--- src/rtl/bg_pattern_gen.sv ---
// VGA background layer: solid, scrolling checkerboard, or checkerboard with flashing border.
// Per-pixel colour and bracket-hit flag appear two cycles after pixelX/pixelY.
module bg_pattern_gen #(
   parameter int unsigned X_SIZE         = 640,
   parameter int unsigned Y_SIZE         = 480,
   parameter int unsigned BRACKET_OFFSET = 10,
   parameter int unsigned TILE_LOG2      = 5,
   parameter int unsigned SCROLL_STEP    = 2,
   parameter int unsigned FLASH_FRAMES   = 30,
   parameter logic [7:0]  BG_COLOR       = 8'h58,
   parameter logic [7:0]  TILE_B_COLOR   = 8'h4C,
   parameter logic [7:0]  BORDER_COLOR   = 8'hFC,
   parameter logic [7:0]  BRACKET_COLOR  = 8'hFF
) (
   input  logic        clk,
   input  logic        resetN,
   input  logic        startOfFrame,
   input  logic [10:0] pixelX,
   input  logic [10:0] pixelY,
   input  logic [1:0]  mode,
   input  logic        scrollEn,
   output logic [7:0]  BG_RGB,
   output logic        boardersDrawReq,
   output logic [7:0]  frameCount
);

   typedef enum logic [1:0] {
      MODE_SOLID = 2'd0,
      MODE_CHECK = 2'd1,
      MODE_FLASH = 2'd2,
      MODE_ALT   = 2'd3
   } mode_e;

   localparam int unsigned SW = TILE_LOG2 + 1;
   localparam int unsigned FW = (FLASH_FRAMES > 1) ? $clog2(FLASH_FRAMES) : 1;

   localparam logic [10:0]   X_LIM      = 11'(X_SIZE);
   localparam logic [10:0]   Y_LIM      = 11'(Y_SIZE);
   localparam logic [10:0]   X_LAST     = 11'(X_SIZE - 1);
   localparam logic [10:0]   Y_LAST     = 11'(Y_SIZE - 1);
   localparam logic [10:0]   BR_LO      = 11'(BRACKET_OFFSET);
   localparam logic [10:0]   BR_XHI     = 11'(X_SIZE - 1 - BRACKET_OFFSET);
   localparam logic [10:0]   BR_YHI     = 11'(Y_SIZE - 1 - BRACKET_OFFSET);
   localparam logic [FW-1:0] FLASH_LAST = FW'(FLASH_FRAMES - 1);
   localparam logic [SW-1:0] STEP       = SW'(SCROLL_STEP);

   // Frame-rate state
   mode_e         mode_q, mode_d;
   logic [7:0]    frame_cnt_q, frame_cnt_d;
   logic [SW-1:0] scroll_x_q, scroll_x_d;
   logic [FW-1:0] flash_cnt_q, flash_cnt_d;
   logic          flash_phase_q, flash_phase_d;

   // Stage 1
   logic          in_frame_q, in_frame_d;
   logic          outer_q, outer_d;
   logic          bracket_q, bracket_d;
   logic          tile_q, tile_d;
   mode_e         s1_mode_q;
   logic          s1_phase_q;
   logic [11:0]   x_sum;

   // Stage 2
   logic [7:0]    rgb_q, rgb_d;
   logic          req_q, req_d;

   always_comb begin
      mode_d        = mode_q;
      frame_cnt_d   = frame_cnt_q;
      scroll_x_d    = scroll_x_q;
      flash_cnt_d   = flash_cnt_q;
      flash_phase_d = flash_phase_q;
      if (startOfFrame) begin
         mode_d      = mode_e'(mode);
         frame_cnt_d = frame_cnt_q + 8'd1;
         if (scrollEn)
            scroll_x_d = scroll_x_q + STEP;
         if (mode_d == MODE_FLASH) begin
            if (flash_cnt_q == FLASH_LAST) begin
               flash_cnt_d   = '0;
               flash_phase_d = ~flash_phase_q;
            end else begin
               flash_cnt_d = flash_cnt_q + FW'(1);
            end
         end else begin
            flash_cnt_d   = '0;
            flash_phase_d = 1'b0;
         end
      end
   end

   // Mode and flash phase travel with the pixel so a pulse never splits one pixel's view of state
   always_comb begin
      x_sum      = {1'b0, pixelX} + 12'(scroll_x_q);
      in_frame_d = (pixelX < X_LIM) && (pixelY < Y_LIM);
      outer_d    = (pixelX == '0) || (pixelY == '0) || (pixelX == X_LAST) || (pixelY == Y_LAST);
      bracket_d  = (pixelX == BR_LO) || (pixelY == BR_LO) ||
                   (pixelX == BR_XHI) || (pixelY == BR_YHI);
      tile_d     = x_sum[TILE_LOG2] ^ pixelY[TILE_LOG2];
   end

   always_comb begin
      rgb_d = BG_COLOR;
      req_d = 1'b0;
      if ((s1_mode_q == MODE_CHECK) || (s1_mode_q == MODE_FLASH))
         rgb_d = tile_q ? TILE_B_COLOR : BG_COLOR;
      if (!in_frame_q) begin
         rgb_d = '0;
      end else if (bracket_q) begin
         rgb_d = BRACKET_COLOR;
         req_d = 1'b1;
      end else if (outer_q && !((s1_mode_q == MODE_FLASH) && s1_phase_q)) begin
         rgb_d = BORDER_COLOR;
      end
   end

   always_ff @(posedge clk or negedge resetN) begin
      if (!resetN) begin
         mode_q        <= MODE_SOLID;
         frame_cnt_q   <= '0;
         scroll_x_q    <= '0;
         flash_cnt_q   <= '0;
         flash_phase_q <= 1'b0;
         in_frame_q    <= 1'b0;
         outer_q       <= 1'b0;
         bracket_q     <= 1'b0;
         tile_q        <= 1'b0;
         s1_mode_q     <= MODE_SOLID;
         s1_phase_q    <= 1'b0;
         rgb_q         <= '0;
         req_q         <= 1'b0;
      end else begin
         mode_q        <= mode_d;
         frame_cnt_q   <= frame_cnt_d;
         scroll_x_q    <= scroll_x_d;
         flash_cnt_q   <= flash_cnt_d;
         flash_phase_q <= flash_phase_d;
         in_frame_q    <= in_frame_d;
         outer_q       <= outer_d;
         bracket_q     <= bracket_d;
         tile_q        <= tile_d;
         s1_mode_q     <= mode_q;
         s1_phase_q    <= flash_phase_q;
         rgb_q         <= rgb_d;
         req_q         <= req_d;
      end
   end

   assign BG_RGB          = rgb_q;
   assign boardersDrawReq = req_q;
   assign frameCount      = frame_cnt_q;

endmodule

--- config.mk ---
export PLATFORM = ihp-sg13g2
export DESIGN_NAME = bg_pattern_gen
export DESIGN_NICKNAME = d
export VERILOG_FILES = /design/src/rtl/bg_pattern_gen.sv
export SDC_FILE = /design/constraint.sdc
export NUM_CORES = 1
export LEC_CHECK = 0
export BUFFER_PORTS_ARGS = -buffer_cell sg13g2_buf_4
export CELL_PAD_IN_SITES_DETAIL_PLACEMENT = 1
export CELL_PAD_IN_SITES_GLOBAL_PLACEMENT = 1
export CORE_MARGIN = 20
export CORE_UTILIZATION = 42
export CTS_CLUSTER_DIAMETER = 30
export CTS_CLUSTER_SIZE = 5
export DETAILED_ROUTE_END_ITERATION = 8
export PLACE_DENSITY_LB_ADDON = 0.1
export SLEW_MARGIN = 0
export SYNTH_ARGS = -nofsm -noshare
export SYNTH_HDL_FRONTEND = slang
export SYNTH_SLANG_ARGS = --single-unit
--- constraint.sdc ---
create_clock -name clk -period 1.19 [get_ports clk]
set_input_delay 0.119 -clock clk [delete_from_list [all_inputs] [get_ports clk]]
set_output_delay 0.119 -clock clk [all_outputs]
set_load 0.005 [all_outputs]
Word-level counts from Yosys, hierarchy flattened:

Cells that the tools add are included.

* $add $sub $neg: 4
* order comparisons: 2
* eq/ne operators: 11
* mux-type cells: 11
* bitwise logic cells: 2
* reduce and logical (&&, ||, !) cells: 15

Operators with widths (count)
* 8-bit 2-to-1 mux: 3
* 11-bit by 10-bit == test with 1-bit output, second input constant: 2
* 11-bit by 4-bit == test with 1-bit output, second input constant: 2
* 11-bit by 9-bit == test with 1-bit output, second input constant: 2
* 11-bit zero test: 2
* 5-bit 2-to-1 mux: 4
* 11-bit by 10-bit < comparator with 1-bit output, second input constant: 1
* 11-bit by 9-bit < comparator with 1-bit output, second input constant: 1
* 8-bit by 1-bit adder with 8-bit output, second input constant: 1
* 1-bit logical OR: 7
* 6-bit by 2-bit adder with 6-bit output, second input constant: 1
* 6-bit adder: 1
* 5-bit by 1-bit adder with 5-bit output, second input constant: 1
* 5-bit == test, second input constant: 1
* 2-bit == test, second input constant: 2
* 1-bit 2-to-1 mux: 4
* 2-bit AND reduction: 2
* 1-bit logical AND: 3
* 2-bit by 1-bit == test with 1-bit output, second input constant: 1
* 2-bit by 1-bit inequality test with 1-bit output, second input constant: 1
* 1-bit zero test: 1
* 1-bit inverter: 1
* 1-bit XOR: 1

* bits in registers: 38
* bits of input ports: 28
* output and inout bits: 17
* logic and storage cells: 58

Longest topological paths before layout:

Gate-level depths: netlist of run 1.

* word-level depth: 7
* gate-level depth with buffers: 4
* mapped depth without buffers: 4

Worst setup path before layout of run 1:

OpenSTA, ideal clock, no wires.

* path type: reg2reg
* start point: register frame_cnt_q[1], in the netlist frameCount[1]
* end point: register frame_cnt_q[7], in the netlist frameCount[7]
* library setup time: 0.122 ns
* arrival time: 0.736 ns
* data required time: 1.068 ns
* slack: 0.332 ns
* stages on the path, launching flop included: 5
* buffers on the path: 0
* clock period less this slack: 0.858 ns
* path through: dfrbpq_1 > nand4_1 > nor3_2 > nand3_1 > xnor2_1

* longest elaborated chain between the ends: 1

Ends and longest elaborated chain
* start, declared: RTL line 49 `logic [7:0] frame_cnt_q, frame_cnt_d;`
* start signal, assigned: RTL line 134 `frame_cnt_q <= frame_cnt_d;`
* 8-bit by 1-bit adder with 8-bit output: RTL line 75 `frame_cnt_d = frame_cnt_q + 8'd1;`

No other way between the ends.
A chain may end at the register's enable or synchronous reset.

Worst setup path after layout of run 1:

* start point: register frame_cnt_q[0], in the netlist frameCount[0]
* end point: register frame_cnt_q[7], in the netlist frameCount[7]

The elaborated chain is that of the path after synthesis.

==> PnR_summary.wiki, run 1 <==
{| class="wikitable"
! Metric !! Value
|-
| Result of the run || complete, no violations
|-
| Count of mapped cells out of synthesis || around 140
|-
| Global-route congestion overflow total || 0
|-
| Total global-route track usage || 0.05278
|-
| Power share of the clock group || 0.186
|-
| Max-Cap Viols || 0
|-
| Metal4 usage || 0
|-
| Dominant register cell in the synthesized netlist || sg13g2_dfrbpq_1
|-
| Number of port buffers || 44
|-
| Maximum vdd drop || 6.343 mV
|-
| Deepest clock path buffer count || 2
|-
| Maximum net fanout on the critical path || 5
|-
| Hold Path Class || input port to register
|-
| Setup violation total in the final timing report || 0
|-
| Synthesized net count || 167
|-
| Final Cycle Share || 0.8261
|-
| Setup TNS Final || 0 ns
|-
| Starting Density || 0.4482
|-
| Number of hold-repair buffers added at the cts stage || 0
|-
| Achievable frequency || between 1000 and 1500 MHz
|-
| Signal arrival time at the worst endpoint || 1.08 ns
|-
| Per-cell routed wire length || 25.78 µm
|-
| Clock input transition at the sequential cells of the worst setup and hold paths || 0.04 ns
|-
| TritonCTS clock tree || done
|-
| Slew at the pin closest to its max-slew limit || between 0.2 and 0.25 ns
|-
| R2R Path Start || frameCount[0]
|-
| Latest clock arrival within the worst-skew pair || 0.22 ns
|-
| Avg Synthesized Cell Area || slightly below 20 µm²
|-
| Number of detailed-routing iterations run before antenna repair || 4
|-
| Switching power share of the total || 0.1995
|-
| Max-slew violation total from the final report || 0
|-
| Synthesized area || 2716 µm²
|-
| Layout net count || 224
|-
| Endpoints failing hold || 0
|-
| Yosys synthesis warning count || 1
|-
| Worst relative slew slack || 0.9125
|-
| Metal3 routing resource usage after global routing || 0.07459
|-
| Kind of end point of the critical path || register
|-
| Vias || ~1.1k
|-
| Critical path class || register to register
|-
| Global-route wire length before repair || approximately 8000 µm
|-
| Critical path launch point type || register
|-
| Deepest level of the CTS H-tree || 3
|-
| Die extent in x || between 100 and 150 µm
|-
| Pins over their fanout limit || 0
|-
| Inserted Clock Buffers || 9
|-
| Worst EP required || 1.29 ns
|-
| Reg2Reg Setup Slack || 0.21 ns
|-
| Combinational share of power || 0.160
|-
| Vias in the first global route || 1251
|-
| Routed Antenna Nets || 0
|-
| Pin count of the biggest net entering global routing || 9
|-
| Busiest metal layer after global routing || Metal2
|-
| Relative contribution of sequential cells to total power || 0.654
|-
| Flip-flop and latch count after synthesis || 33
|-
| Floorplan row count || 20
|-
| Time the final worst path needs with I/O delays and setup || roughly 1 ns
|-
| Hold path startpoint || pixelX[9]
|-
| Total of cells resized after clock tree synthesis || 0
|-
| Core region area || 6060 µm²
|-
| Sinks on the clock net || 33
|-
| Average via count per standard cell || 5.642
|-
| Share of final-layout standard cells stronger than drive strength 1 || 0.2687
|-
| Boundary pin count || 45
|-
| Leak Pwr || 165.0 nW
|-
| Number of inserted filler cells in the final layout || 372
|-
| DRC violation count after routing || 0
|-
| Area enclosed by the die boundary || approximately 14000 µm²
|-
| Overall routed net length || 5182 µm
|-
| Pint || 2.432 mW
|-
| GPL Wtd Cong || 0.4851
|-
| Number of design-rule violations left by the first detailed-router iteration || 34
|-
| Number of inserted diodes || 0
|-
| Sequential fraction of the synthesis area || 0.5952
|-
| Switching power || 0.6060 mW
|-
| Distinct cells, synth || 26
|-
| Setup repair after global routing missed its margin || false
|-
| DP HPWL || 4240 µm
|-
| Final worst clock skew || 0.003129 ns
|-
| Clock tree root driver cell || sg13g2_buf_4
|-
| Area growth from synthesis to layout || 30.26%
|-
| Post-layout power || slightly above 3 mW
|-
| Die span in y || approximately 120 µm
|-
| Crit path launch || frameCount[0]
|-
| Number of buffers inserted by post-CTS setup repair || 0
|-
| Tap cells || 0
|-
| Power density of the placed cells || 858.6 nW/µm²
|-
| Grt Metal2 use || 0.1457
|-
| Number of antenna violations at the first check in global routing || 0
|}
==> sequential cells by signal, summed over array words and instances (netlist names), 2 cells and up <==
| name | flops |
|---|---|
| BG_RGB | 4 |
| flash_cnt_q | 5 |
| frameCount | 8 |
| mode_q | 2 |
| s1_mode_q | 2 |
| scroll_x_q | 5 |
==> placed cells by master, fill, tap and decap left out, drive strengths merged <==
cell	n
mux2	3
a21oi	5
nor4	2
buf	60
a22oi	4
nand3b	1
or2	2
or4	2
and2	4
a221oi	2
nor2b	2
a21o	1
o21ai	3
nand4	3
or3	3
and3	1
dfrbpq	33
xnor2	14
inv	13
xor2	7
nand3	7
and4	1
nor3	3
nand2	11
nor2	14
==> cell type report <==
cell class                      instances  area, µm²  area share
Sequential cell                        33       1617      0.4569
Clock inverter                          7      38.10     0.01077
Clock buffer                            9      130.6     0.03692
Inverter                                6      32.66    0.009231
Multi-Input combinational cell         95       1031      0.2913
Timing Repair Buffer                   51      689.5      0.1949
==> critical path, cell delays in order (launching register included) <==
cell and delay [ns]:
sg13g2_dfrbpq_1 0.23, sg13g2_nand4_1 0.22, sg13g2_nor3_2 0.16, sg13g2_nand3_1 0.13
sg13g2_xnor2_1 0.11
==> final timing paths <==
| path | depth (start not counted) | to |
|---|---|---|
| setup / recovery | 4 | frameCount[7] |
| hold / removal | 2 | in_frame_q |
| setup reg to reg | 4 | frameCount[7] |
| hold reg to reg | 0 | s1_mode_q[0] |
| max in group asynchronous | 2 | bracket_q |
| min in group asynchronous | 1 | scroll_x_q[1] |
==> layer usage <==
| layer | vias up | routed length, µm |
|---|---|---|
| Metal1 | 620 | - |
| Metal4 | 0 | 33 |
| Metal2 | 501 | 3200 |
| Metal3 | 13 | 1948 |
| Metal5 | - | 0 |
==> cell families (layout without fill, tap and decap cells) <==
group                     after synthesis  in the layout  synth area share
and+or+nand+nor                        56             56            0.1891
DFF                                    33             33            0.5952
AOI/OAI and AO/OA                      15             15           0.05806
xor gates and xnor gates               21             21            0.1122
muxes                                   3              3           0.02004
buffers and inverters                  11             73           0.02539
==> power groups by stage <==
stage               combinational, mW  sequential [mW]  clock, mW
floorplan                       0.225             1.96          0
global placement                0.475             1.98          0
detailed placement              0.495             2.00          0
CTS                             0.497             1.99      0.583
global route                    0.534             2.01      0.630
finish                          0.486             1.99      0.565
==> cell usage after synthesis (3+ instances only) <==
| cell | number | area (µm²) |
|---|---|---|
| sg13g2_dfrbpq_1 | 33 | 1617 |
| sg13g2_a21oi_1 | 5 | 45.36 |
| sg13g2_buf_1 | 5 | 36.29 |
| sg13g2_nand2_1 | 11 | 79.83 |
| sg13g2_a22oi_1 | 4 | 43.39 |
| sg13g2_mux2_1 | 3 | 54.43 |
| sg13g2_inv_1 | 6 | 32.66 |
| sg13g2_xnor2_1 | 14 | 203.2 |
| sg13g2_and2_1 | 4 | 36.29 |
| sg13g2_nor2_1 | 14 | 101.6 |
| sg13g2_o21ai_1 | 3 | 27.22 |
| sg13g2_xor2_1 | 7 | 101.6 |
| sg13g2_or3_1 | 3 | 38.10 |
| sg13g2_nand3_1 | 7 | 63.50 |
| sg13g2_nand4_1 | 3 | 32.66 |
==> metrics by stage <==
stage	std cells	utilization	area (µm²)	hold slack, ns	setup WS, ns
floorplan	139	-	2716	0.1928	0.3315
global placement	185	0.5560	3369	0.2031	0.2843
detailed placement	185	0.5560	3369	0.2049	0.2038
CTS	201	0.5838	3538	0.05647	0.1901
global route	201	0.5838	3538	0.04930	0.1107
finish	201	0.5838	3538	0.06315	0.2069
(Power assumes the default switching activity.)
==> run 2, diff against run 1 <==
- CORE_UTILIZATION: 42 -> 38
- clock period: 1.19 -> 0.9 ns (I/O delays scaled with it)
==> run 2 against run 1 <==
Net effect: worst setup slack got worse by 0.16 ns; clock skew rose by 0.0021 ns; global-route usage fell by 0.59 points; worst hold slack got worse by 0.028 ns; sequential share of layout area fell by 0.67 points; maximum frequency rose by 15%; first-iteration DRC count fell by 24%; cell area rose by 1.5%; count of clock-buffer cells in the layout did not move; power rose by 33%; largest cell class unchanged; largest power group unchanged; highest routed layer unchanged.
==> PnR_summary.wiki, run 2 (synthesis results as in run 1) <==
{| class="wikitable"
! Metric !! Value
|-
| Slew at the pin closest to its max-slew limit || 0.2246 ns (+0.005179 ns)
|-
| Signal arrival time at the worst endpoint || 0.95 ns (-0.13 ns)
|-
| Max-Cap Viols || 0 (unchanged)
|-
| Number of design-rule violations left by the first detailed-router iteration || 26 (-24%)
|-
| Hold Path Class || input port to register
|-
| Share of final-layout standard cells stronger than drive strength 1 || 0.2864 (+0.01775)
|-
| Worst path slowest cell || sg13g2_dfrbpq_1
|-
| Average via count per standard cell || 5.447 (-3.5%)
|-
| Number of inserted diodes || 0 (unchanged)
|-
| Achievable frequency || 1172 MHz (+15%)
|-
| Routed Antenna Nets || 0 (unchanged)
|-
| Number of flip-flops in the largest register || 8 (unchanged)
|-
| Starting Density || 0.4073 (-0.04086)
|-
| Number of hold-repair buffers added at the cts stage || 0 (unchanged)
|-
| DRC violation count after routing || 0 (unchanged)
|-
| Time the final worst path needs with I/O delays and setup || 0.8536 ns (-0.1295 ns)
|-
| Result of the run || complete, no violations
|-
| Kind of end point of the critical path || register
|-
| Setup violation total in the final timing report || 0 (unchanged)
|-
| Number of antenna violations at the first check in global routing || 0 (unchanged)
|-
| Highest layer used for signal routing || Metal4
|-
| DP HPWL || 4060 µm (-4.2%)
|-
| Worst relative slew slack || 0.9104 (-0.002066)
|-
| Core region area || 6668 µm² (+10%)
|-
| Inserted Clock Buffers || 9 (unchanged)
|-
| Pint || 3.245 mW (+33%)
|-
| Worst slack at placement || 0.02599 ns (-0.1778 ns)
|-
| Maximum net fanout on the critical path || 3 (-2)
|-
| Clock input transition at the sequential cells of the worst setup and hold paths || 0.04 ns (about the same)
|-
| Buffers and inverters on the worst path || 1 (+1)
|-
| Sinks on the clock net || 33 (unchanged)
|-
| Per-cell routed wire length || 23.96 µm (-7.1%)
|-
| Critical path launch point type || register
|-
| Cell Count, Final, Fillers Out || 206 (+2.5%)
|-
| Combinational share of power || 0.174 (+0.014)
|-
| Setup TNS Final || 0 ns (unchanged)
|-
| Most frequent cells in the layout || sg13g2_buf_4, sg13g2_dfrbpq_1, sg13g2_xnor2_1
|-
| Clock tree root driver cell || sg13g2_buf_4
|-
| Switching power || 0.8042 mW (+33%)
|-
| Maximum vdd drop || 7.725 mV (+22%)
|-
| Deepest level of the CTS H-tree || 3 (unchanged)
|-
| Crit. path cell count || 5 (+1)
|-
| Critical path, cell by cell || nand4_1 -> buf_2 -> nor3_2 -> nand3_1 -> xnor2_1
|-
| Post-layout power || 4.049 mW (+33%)
|-
| Pin count of the biggest net entering global routing || 9 (unchanged)
|-
| Die span in y || 124.5 µm (+3.4%)
|-
| DR WL Metal3 || 1921 µm (-1.4%)
|-
| Number of detailed-routing iterations run before antenna repair || 4 (unchanged)
|-
| Summed area of non-filler cells in the final layout || 3591 µm² (+1.5%)
|-
| Total global-route track usage || 0.04690 (-0.005879)
|-
| Maximum single-stage delay on the critical path || 0.19 ns (-0.04 ns)
|-
| Metal2 wire length || 2992 µm (-6.5%)
|-
| Worst hold margin || 0.03535 ns (-0.02780 ns)
|-
| Most frequent standard cell in the layout excluding fill and tap cells || sg13g2_buf_4
|-
| Number of port buffers || 44 (unchanged)
|-
| Switching power share of the total || 0.1986 (-0.0008540)
|-
| Pins over their fanout limit || 0 (unchanged)
|-
| Worst path setup slack after routing || 0.04640 ns (-0.1605 ns)
|-
| Area growth from synthesis to layout || 32.20%
|-
| Overall routed net length || 4935 µm (-4.8%)
|-
| Vias in the first global route || 1241 (-0.80%)
|-
| Floorplan row count || 21 (+5.0%)
|-
| Boundary pin count || 45 (unchanged)
|-
| Vias || 1122 (-1.1%)
|-
| Cell Area, Placed || 3400 µm² (+0.92%)
|-
| Power share of the clock group || 0.186 (about the same)
|-
| Die extent in x || 124.5 µm (+3.4%)
|-
| TritonCTS clock tree || done
|-
| Cells on Worst Hold Path || 2 (unchanged)
|-
| Max-slew violation total from the final report || 0 (unchanged)
|-
| Cell depth of the worst flop-to-flop path || 5 (+1)
|-
| Relative contribution of sequential cells to total power || 0.639 (-0.015)
|-
| Global-route wire length before repair || 7992 µm (-0.17%)
|-
| Global-route congestion overflow total || 0 (unchanged)
|-
| Deepest clock path buffer count || 2 (unchanged)
|-
| Placed Cells incl. Taps || 189 (+2.2%)
|-
| Critical path class || register to register
|-
| Latest clock arrival within the worst-skew pair || 0.22 ns (about the same)
|-
| Layout net count || 229 (+2.2%)
|-
| Power density of the placed cells || 1128 nW/µm² (+31%)
|-
| Tap cells || 0 (unchanged)
|-
| DR WL Metal4 || 21 µm (-36%)
|-
| Endpoints failing hold || 0 (unchanged)
|-
| Worst EP required || 0.99 ns (-0.30 ns)
|-
| Category of cells accounting for the largest share of critical-path delay || simple AND/OR/NAND/NOR gates
|-
| Share of the core filled with cells in the final layout || 0.5385 (-0.04533)
|-
| Final Cycle Share || 0.9484 (+0.1223)
|-
| Final worst clock skew || 0.005196 ns (+0.002067 ns)
|-
| GPL Wtd Cong || 0.4975 (+2.6%)
|-
| Area enclosed by the die boundary || 15510 µm² (+7.0%)
|-
| Leak Pwr || 196.4 nW (+19%)
|}
-- run 2: changes by cell type in the layout (fill, tap and decap cells not counted), sizes merged --
cell / delta
buf: +5
-- run 2: timing repair --
| action | CTS | global route |
|---|---|---|
| endpoints found under the setup margin | 0 | 6 |
| gates resized for setup | 0 | 4 |
| setup buffers | 0 | 1 |
-- run 2: final timing paths --
kind / start / end / slack [ns]
min in group asynchronous: resetN / scroll_x_q[5] / 0.07
max: frameCount[2] / frameCount[7] / 0.05
min: startOfFrame / frameCount[0] / 0.04
min reg2reg: mode_q[1] / s1_mode_q[1] / 0.21
max reg2reg: frameCount[2] / frameCount[7] / 0.05
max in group asynchronous: resetN / BG_RGB[6] / 0.54
-- run 2: cell type report --
class,instances,area (µm²)
clock buffers,9,130.6
clock inverters,7,38.10
fillers,438,3077
inverters,6,32.66
multi-input cells,95,1043
flip-flops and latches,33,1617
repair buffers,56,729.4
-- run 2: routing by layer --
layer	GRT usage	vias up
Metal1	-	630
Metal2	0.1246	486
Metal3	0.06988	6
Metal4	0	0
Metal5	0	-
-- run 2: power by group through the flow --
stage                     Sequential [mW]  Combinational (mW)  Clock [mW]
after global placement               2.60               0.692           0
after CTS                            2.59               0.712       0.779
after global routing                 2.62               0.784       0.846
after floorplan                      2.60               0.298           0
final                                2.59               0.707       0.754
after detailed placement             2.61               0.710           0
